### src/rtl/usb_fifo_wr_arb.sv
// Round-robin write arbiter: two producer streams share one FIFO write port in bounded bursts.
// Define USB_FIFO_ARB_WORD_CNT_EN to add per-requester accepted-word counters (word_cnt0/1).
module usb_fifo_wr_arb #(
  parameter int MAX_BURST = 64,
  parameter int CNT_W     = 9
) (
  input  logic        fifo_clk,
  input  logic        reset_,
  input  logic        req0,
  input  logic        req1,
  input  logic        valid0,
  input  logic        valid1,
  input  logic [31:0] din0,
  input  logic [31:0] din1,
  input  logic        last0,
  input  logic        last1,
  output logic        ready0,
  output logic        ready1,
  output logic [31:0] fifo_din,
  output logic        fifo_write_busy,
  input  logic        fifo_full,
  output logic        fifo_flush,
  input  logic        flush_req,
  output logic        flush_ack,
`ifdef USB_FIFO_ARB_WORD_CNT_EN
  output logic [15:0] word_cnt0,
  output logic [15:0] word_cnt1,
`endif
  output logic [1:0]  grant
);

  typedef enum logic [1:0] {IDLE, GNT0, GNT1, FLUSH} state_t;

  state_t           state;
  logic             rr;
  logic [CNT_W-1:0] burst_cnt;
  logic             burst_done;

  // The word accepted while burst_cnt == MAX_BURST-1 brings the count to MAX_BURST.
  assign burst_done = (burst_cnt == CNT_W'(MAX_BURST - 1));

  assign ready0          = (state == GNT0) & valid0 & ~fifo_full;
  assign ready1          = (state == GNT1) & valid1 & ~fifo_full;
  assign fifo_write_busy = ready0 | ready1;
  assign fifo_din        = (state == GNT0) ? din0 :
                           (state == GNT1) ? din1 : 32'd0;

  always_ff @(posedge fifo_clk or negedge reset_) begin
    if (!reset_) begin
      state      <= IDLE;
      grant      <= 2'b00;
      fifo_flush <= 1'b0;
      flush_ack  <= 1'b0;
      rr         <= 1'b1;
      burst_cnt  <= '0;
    end else begin
      case (state)
        IDLE: begin
          burst_cnt <= '0;
          if (flush_req) begin
            state      <= FLUSH;
            fifo_flush <= 1'b1;
            flush_ack  <= 1'b1;
          end else if (req0 && (!req1 || rr)) begin
            state <= GNT0;
            grant <= 2'b01;
          end else if (req1) begin
            state <= GNT1;
            grant <= 2'b10;
          end
        end
        GNT0: begin
          if (ready0) begin
            if (last0 || burst_done) begin
              state <= IDLE;
              grant <= 2'b00;
              rr    <= 1'b0;
            end else begin
              burst_cnt <= burst_cnt + CNT_W'(1);
            end
          end else if (!req0 && !valid0) begin
            state <= IDLE;
            grant <= 2'b00;
            rr    <= 1'b0;
          end
        end
        GNT1: begin
          if (ready1) begin
            if (last1 || burst_done) begin
              state <= IDLE;
              grant <= 2'b00;
              rr    <= 1'b1;
            end else begin
              burst_cnt <= burst_cnt + CNT_W'(1);
            end
          end else if (!req1 && !valid1) begin
            state <= IDLE;
            grant <= 2'b00;
            rr    <= 1'b1;
          end
        end
        default: begin
          state      <= IDLE;
          fifo_flush <= 1'b0;
          flush_ack  <= 1'b0;
        end
      endcase
    end
  end

`ifdef USB_FIFO_ARB_WORD_CNT_EN
  always_ff @(posedge fifo_clk or negedge reset_) begin
    if (!reset_) begin
      word_cnt0 <= 16'd0;
      word_cnt1 <= 16'd0;
    end else if (state == FLUSH) begin
      word_cnt0 <= 16'd0;
      word_cnt1 <= 16'd0;
    end else begin
      if (ready0) word_cnt0 <= word_cnt0 + 16'd1;
      if (ready1) word_cnt1 <= word_cnt1 + 16'd1;
    end
  end
`endif

endmodule

### config.mk
export PLATFORM = asap7
export DESIGN_NAME = usb_fifo_wr_arb
export DESIGN_NICKNAME = d
export VERILOG_FILES = /design/src/rtl/usb_fifo_wr_arb.sv
export SDC_FILE = /design/constraint.sdc
export NUM_CORES = 1
export LEC_CHECK = 0
export ABC_AREA = 0
export BUFFER_PORTS_ARGS = -buffer_cell BUFx2_ASAP7_75t_R
export CELL_PAD_IN_SITES_DETAIL_PLACEMENT = 0
export CELL_PAD_IN_SITES_GLOBAL_PLACEMENT = 1
export CORE_MARGIN = 0.5
export CORE_UTILIZATION = 28
export CORNER = BC
export CTS_CLUSTER_DIAMETER = 30
export CTS_CLUSTER_SIZE = 40
export DETAILED_ROUTE_END_ITERATION = 6
export PLACE_DENSITY_LB_ADDON = 0.05
export SYNTH_ARGS = -nofsm -noshare
export SYNTH_HDL_FRONTEND = slang
export SYNTH_SLANG_ARGS = --single-unit
### constraint.sdc
# times in ps, capacitances in fF
create_clock -name fifo_clk -period 190 [get_ports fifo_clk]
set_clock_uncertainty 10 [all_clocks]
set_input_delay 28.5 -clock fifo_clk [delete_from_list [all_inputs] [get_ports fifo_clk]]
set_output_delay 28.5 -clock fifo_clk [all_outputs]
set_load 2 [all_outputs]
==> results by group, run 1 <==
Finish
  – Post-route core utilization: 0.487
  – Syn-to-layout area delta: 71.4%
  – Most common cell after layout, fill and taps aside: BUFx2
  – Antenna Cells: 0
  – Most frequent cells in the layout: BUFx2, BUFx3, AO22x2
  – Share of cells above drive strength 1: 0.643
  – Layout Nets: 394

Worst setup path
  – Worst-path fanout max: 7
  – Worst Path Required: 152 ps
  – Worst r2r src: state[1]$_DFFE_PN0P_
  – Critical path origin: state[0]$_DFFE_PN0P_
  – Nature of the critical path endpoint: output port
  – Worst setup SP type: register
  – Setup CP Type: register to output port
  – Worst path arrival time: 175 ps

Clocking
  – Cts bufs inserted: 3
  – Max Root-Sink Buffers: 2
  – Clk Latency, worst-skew pair: 33 ps
  – Worst-path clk slew: 22 ps
  – Root buffer cell: BUFx2
  – Clk sinks: 15
  – CTS tree: built
  – H-tree levels: 1

Placed design
  – GP Congestion: 0.510
  – Port Buffers: 112
  – Final HPWL DP: 520 um

STA
  – Tcrit/Tclk final: 1.12
  – RSZ-0062 raised after global routing: true
  – Hold Vio Cnt, Final: 0
  – Setup WS post-layout: -23.3 ps
  – Worst-Margin Slew: 56.0 ps
  – Pins Over Slew Limit: 0
  – Fin crit period: 213 ps
  – Setup violations, final: 49
  – Slew Limit Headroom: 0.825
  – Max Freq: 4690 MHz

Global route
  – Largest net degree at the start of global routing: 16
  – Gr ovfl total: 0
  – First-pass GRT wire length: 1110 um
  – Gr usage total: 0.0893
  – Vias in the first global route: 2201

Worst hold path
  – Worst hold path class: primary input to async pin

Drt
  – Final ANT Viol Nets: 0
  – Routed vias: 2350
  – DRT Wirelength: 692 um
  – Iteration-0 DRC Markers: 26
  – DRT M2 WL: 275 um
  – Wire per inst: 1.81 um
  – DRC violations left: 0
  – Routed wl M3: 305 um
  – 1st-pass router iterations: 2
  – Routed wl M4: 92 um
  – Drt via density: 6.14

Pwr
  – Peak VDD IR: 7.75 mV
  – Clock share of power: 0.071
  – Int Pwr: 815 uW
  – Pwr dens: 38200 nW/um^2
  – Net Sw Frac: 0.413
  – Pwr Total: 1390 uW
  – Seq pwr share: 0.115
  – Combinational share of power: 0.814
  – Static Leakage: 0.0215 uW
  – Sw Pwr: 573 uW

Die
  – Floorplan Core Area: 74.6 um^2
  – Std-Cell Rows: 32
  – Initial Util: 0.284
  – Die width: 9.71 um
  – Die height: 9.71 um
  – Die footprint: 94.2 um^2
  – IO Pins: 113

Synth
  – Netlist cell types: 28
  – Most area-hungry cell type in the Yosys netlist: DFFASRHQNx1
  – Synth Cell Area: 21.2 um^2
  – Share of the synthesized area in the top cell type: 0.268
  – Mean Syn Cell Area: 0.128 um^2
  – Yosys warnings: 1
  – Post-synthesis sequential area ratio: 0.268
  – Synth Instances: 166
  – Synthesized flop and latch total: 15
  – Largest cells by area after synthesis: DFFASRHQNx1, AO22x1, OAI21x1

Run status
  – Status: complete, but fails checks
  – Failing checks: setup timing

Flow run
  – MaxCap Viol Count: 0
[critical path: stages, from the launching register on]
cell and delay (ps):
DFFASRHQNx1 52, BUFx3 19, AND2x4 19, BUFx6f 17, AO22x2 19, BUFx3 14
[cells in the mapped netlist (all sizes together)]
cell type  number
AOI22           1
OA21            5
AND3           14
DFFASRHQN      15
AO22           34
NOR2            2
AO211           1
AOI221          1
BUF            13
TIEHI           1
AND5            2
OR2             1
NOR3            3
XOR2            1
AOI21           1
AO21            9
OR3             5
NAND2           6
AND4            2
OR4             6
OR5             3
INV            18
OAI21          15
AOI211          1
AND2            6
[timing repair]
item                                   in CTS  in global routing
pin swaps                                  34                 16
endpoints found under the hold margin      15                  0
setup endpoints to repair                  45                 49
gates cloned                                5                  0
setup buffers                               6                  0
gates resized for setup                    82                 10
hold buffers                                1                  0
[cells by family after synthesis]
group	share of synthesized area
compound gates	0.395
simple gates	0.235
buf+inv	0.0927
flops	0.268
xor+xnor	0.00755
other cells	0.00206
[registers in the layout, indices dropped and copies added (netlist names)]
name       count
burst_cnt      9
flush_ack      1
grant          2
rr             1
state          2
[per-layer routing]
layer / share of wire / GRT usage
M2: 0.40 / 0.209
M3: 0.44 / 0.170
M4: 0.13 / 0.0376
M5: 0.027 / 0.0193
M6: 0 / 0
M7: 0 / 0
[stage by stage]
step,instances,hold WS (ps),worst slack (ps),cell area (um^2),setup TNS (ps)
after global placement,367,25.0,-1.97,33.2,-6.54
after floorplan,180,-7.29,-10.2,21.9,-23.2
final,383,0.615,-23.3,36.4,-889
after detailed placement,367,25.8,-3.94,33.2,-15.5
after CTS,383,1.28,-23.0,36.2,-915
after global routing,383,1.65,-28.6,36.4,-1168
[power groups by stage]
stage,registers [uW],logic [uW],clock network (uW)
detailed placement,162,902,0
CTS,160,1110,100
global placement,162,907,0
floorplan,154,616,0
global route,163,1170,104
finish,160,1130,98.4
[path summary, 6_finish.rpt]
check / slack, ps / endpoint / cells after the start
worst max-delay path: -23 / fifo_din[21] / 5
worst max register to register: -18 / burst_cnt[2]$_DFFE_PN0P_ / 7
worst min-delay path: 0.6 / burst_cnt[4]$_DFFE_PN0P_ / 2
min in group fifo_clk: 13 / flush_ack$_DFFE_PN0P_ / 3
max in group asynchronous: 139 / rr$_DFFE_PN1P_ / 2
worst min register to register: 28 / grant[0]$_DFFE_PN0P_ / 1
[area by class of cell]
type,count,area (um^2)
clock buffers,4,0.452
fillers,416,38.3
inverters,18,0.831
multi-input cells,119,14.2
flip-flops and latches,15,5.69
well taps,64,1.87
tie cells,15,0.656
repair buffers,148,12.7
No activity file was read; power rests on OpenSTA's default activity.
==> inputs of run 2 (changes only) <==
- REMOVE_ABC_BUFFERS: not set -> 1
==> run 2 against run 1 <==
Effect of this change: the flow still finishes with violations (setup timing); core utilization is 0.96 points higher; critical path type unchanged; final area is 2.0% higher; first-iteration DRC count is 12% higher; count of clock-buffer cells in the layout stayed put; via count is 2.8% higher; worst hold slack better by 4.5 ps; clock power is 2% higher; critical endpoint unchanged; die area stayed put; global-route usage is 0.12 points lower; final cell count is 1.3% higher; combinational power hardly changed.
==> results by group, run 2 (synthesized netlist as in run 1, its figures left out) <==
Run status
  – Status: complete, but fails checks
  – Failing checks: setup timing

Placed design
  – GP Congestion: 0.535
  – Setup Slack @ Placement: -6.15 ps
  – Port Buffers: 112
  – Final HPWL DP: 532 um
  – Placed insts: 370

Drt
  – Final ANT Viol Nets: 0
  – 1st-pass router iterations: 2
  – Wire per inst: 1.76 um
  – Routed vias: 2415
  – Iteration-0 DRC Markers: 29
  – DRC violations left: 0
  – DRT Wirelength: 682 um
  – Drt via density: 6.22

Finish
  – Largest registers: burst_cnt x9, grant x2, state x2
  – Filler cells: 451
  – Max reg flops: 9
  – Largest Register: burst_cnt
  – Most frequent cells in the layout: BUFx2, BUFx3, AO22x2, INVx1
  – Final Non-Filler Cells: 388
  – Share of cells above drive strength 1: 0.648
  – Most common cell after layout, fill and taps aside: BUFx2
  – Syn-to-layout area delta: 74.7%
  – Layout Nets: 399
  – Post-route core utilization: 0.497
  – Antenna Cells: 0

Clocking
  – H-tree levels: 1
  – Cts bufs inserted: 3
  – CTS tree: built
  – Clk sinks: 15
  – Worst-path clk slew: 23 ps
  – Max Root-Sink Buffers: 2
  – Clk Latency, worst-skew pair: 34 ps
  – Root buffer cell: BUFx2

Worst setup path
  – Nature of the critical path endpoint: output port
  – Worst-path fanout max: 12
  – Crit path buffers/inverters: 3
  – Setup CP Type: register to output port
  – Worst Path Required: 152 ps
  – Critical Path Max Stage Delay: 51 ps
  – Worst r2r src: state[0]$_DFFE_PN0P_
  – Worst reg2reg endpoint: burst_cnt[6]$_DFFE_PN0P_
  – Worst path arrival time: 176 ps
  – Crit path max-delay family: flip-flops
  – Reg-to-reg slack, setup: -23 ps
  – Worst setup SP type: register
  – R2r worst-path depth: 7
  – Worst path slowest cell: DFFASRHQNx1
  – Cell Chain, Critical Path: BUFx3, AND2x4, BUFx6f, AO22x2, BUFx3
  – Critical path's most frequent cell: BUFx3

STA
  – Pins Over Slew Limit: 0
  – Tcrit/Tclk final: 1.13
  – Max Freq: 4670 MHz
  – Worst-Margin Slew: 45.8 ps
  – Setup violations, final: 49
  – RSZ-0062 raised after global routing: true
  – Slew Limit Headroom: 0.857
  – Fin crit period: 214 ps
  – Hold Vio Cnt, Final: 0
  – Setup WS post-layout: -24.1 ps

Global route
  – Vias in the first global route: 2266
  – Largest net degree at the start of global routing: 17
  – Gr usage total: 0.0881
  – First-pass GRT wire length: 1070 um
  – Gr ovfl total: 0

Die
  – Std-Cell Rows: 32
  – Die width: 9.71 um
  – Die footprint: 94.2 um^2
  – Initial Util: 0.284
  – IO Pins: 113
  – Die height: 9.71 um
  – Floorplan Core Area: 74.6 um^2

Pwr
  – Static Leakage: 0.0221 uW
  – Peak VDD IR: 7.26 mV
  – Pwr dens: 37900 nW/um^2
  – Pwr Total: 1410 uW

Flow run
  – MaxCap Viol Count: 0

Worst hold path
  – Worst hold path class: primary input to async pin
run 2: cell types whose count changed in the layout (fill, tap and decap cells not counted), sizes merged:
cell	before	now
BUF	152	157
run 2: area by class of cell:
class	instances	area (um^2)	area share
clock buffer	4	0.452	0.0122
inverter	18	0.816	0.0220
multi-input combinational	119	14.4	0.388
sequential	15	5.69	0.153
tap	64	1.87	0.0503
tie	15	0.656	0.0177
timing repair buffer	153	13.2	0.357
run 2: tightest hold or removal path, cell delays in order:
cell and delay, ps:
BUFx2 10, BUFx2 11, BUFx2 20
run 2: power breakdown:
group / leakage [uW] / internal [uW] / switching [uW] / total (uW)
sequential: 0.00160 / 130 / 28.9 / 159
combinational: 0.0201 / 640 / 508 / 1150
clock: 0.000359 / 56.8 / 43.1 / 99.9
run 2: worst max-delay path by stage:
stage                                  start  cells after the start                  endpoint
floorplan               state[1]$_DFFE_PN0P_                      5  burst_cnt[8]$_DFFE_PN0P_
global placement    burst_cnt[2]$_DFFE_PN0P_                      5  burst_cnt[8]$_DFFE_PN0P_
detailed placement  burst_cnt[1]$_DFFE_PN0P_                      6  burst_cnt[6]$_DFFE_PN0P_
CTS                     state[0]$_DFFE_PN0P_                      5              fifo_din[28]
global route            state[1]$_DFFE_PN0P_                      5           fifo_write_busy
finish                  state[1]$_DFFE_PN0P_                      5              fifo_din[21]
run 2: per-stage QoR:
| step | instance area [um^2] | hold WS (ps) | setup TNS, ps |
|---|---|---|---|
| 2_1_floorplan | 20.7 | -7.29 | -602 |
| 3_3_place_gp | 33.4 | 25.2 | -16.8 |
| 3_5_place_dp | 33.4 | 25.2 | -30.7 |
| 4_1_cts | 36.4 | 5.12 | -851 |
| 5_1_grt | 37.1 | 5.71 | -1126 |
| 6_report | 37.1 | 5.09 | -956 |
run 2: repair_timing:
action                                  CTS  global route
hold buffers                              3             0
pin swaps                                27            13
hold endpoints to repair                 15             0
endpoints found under the setup margin   43            49
gates cloned                              2             1
resized for setup                        77            17
setup buffers                             6             2
run 2: per-layer routing:
layer | up-vias | track usage | share of wire | wire (um)
M7 | - | 0 | 0 | 0
M6 | 0 | 0 | 0 | 0
M5 | 0 | 0.0422 | 0.094 | 64
M4 | 99 | 0.0304 | 0.073 | 50
M3 | 173 | 0.171 | 0.46 | 317
M2 | 1218 | 0.187 | 0.37 | 249
M1 | 925 | - | - | -
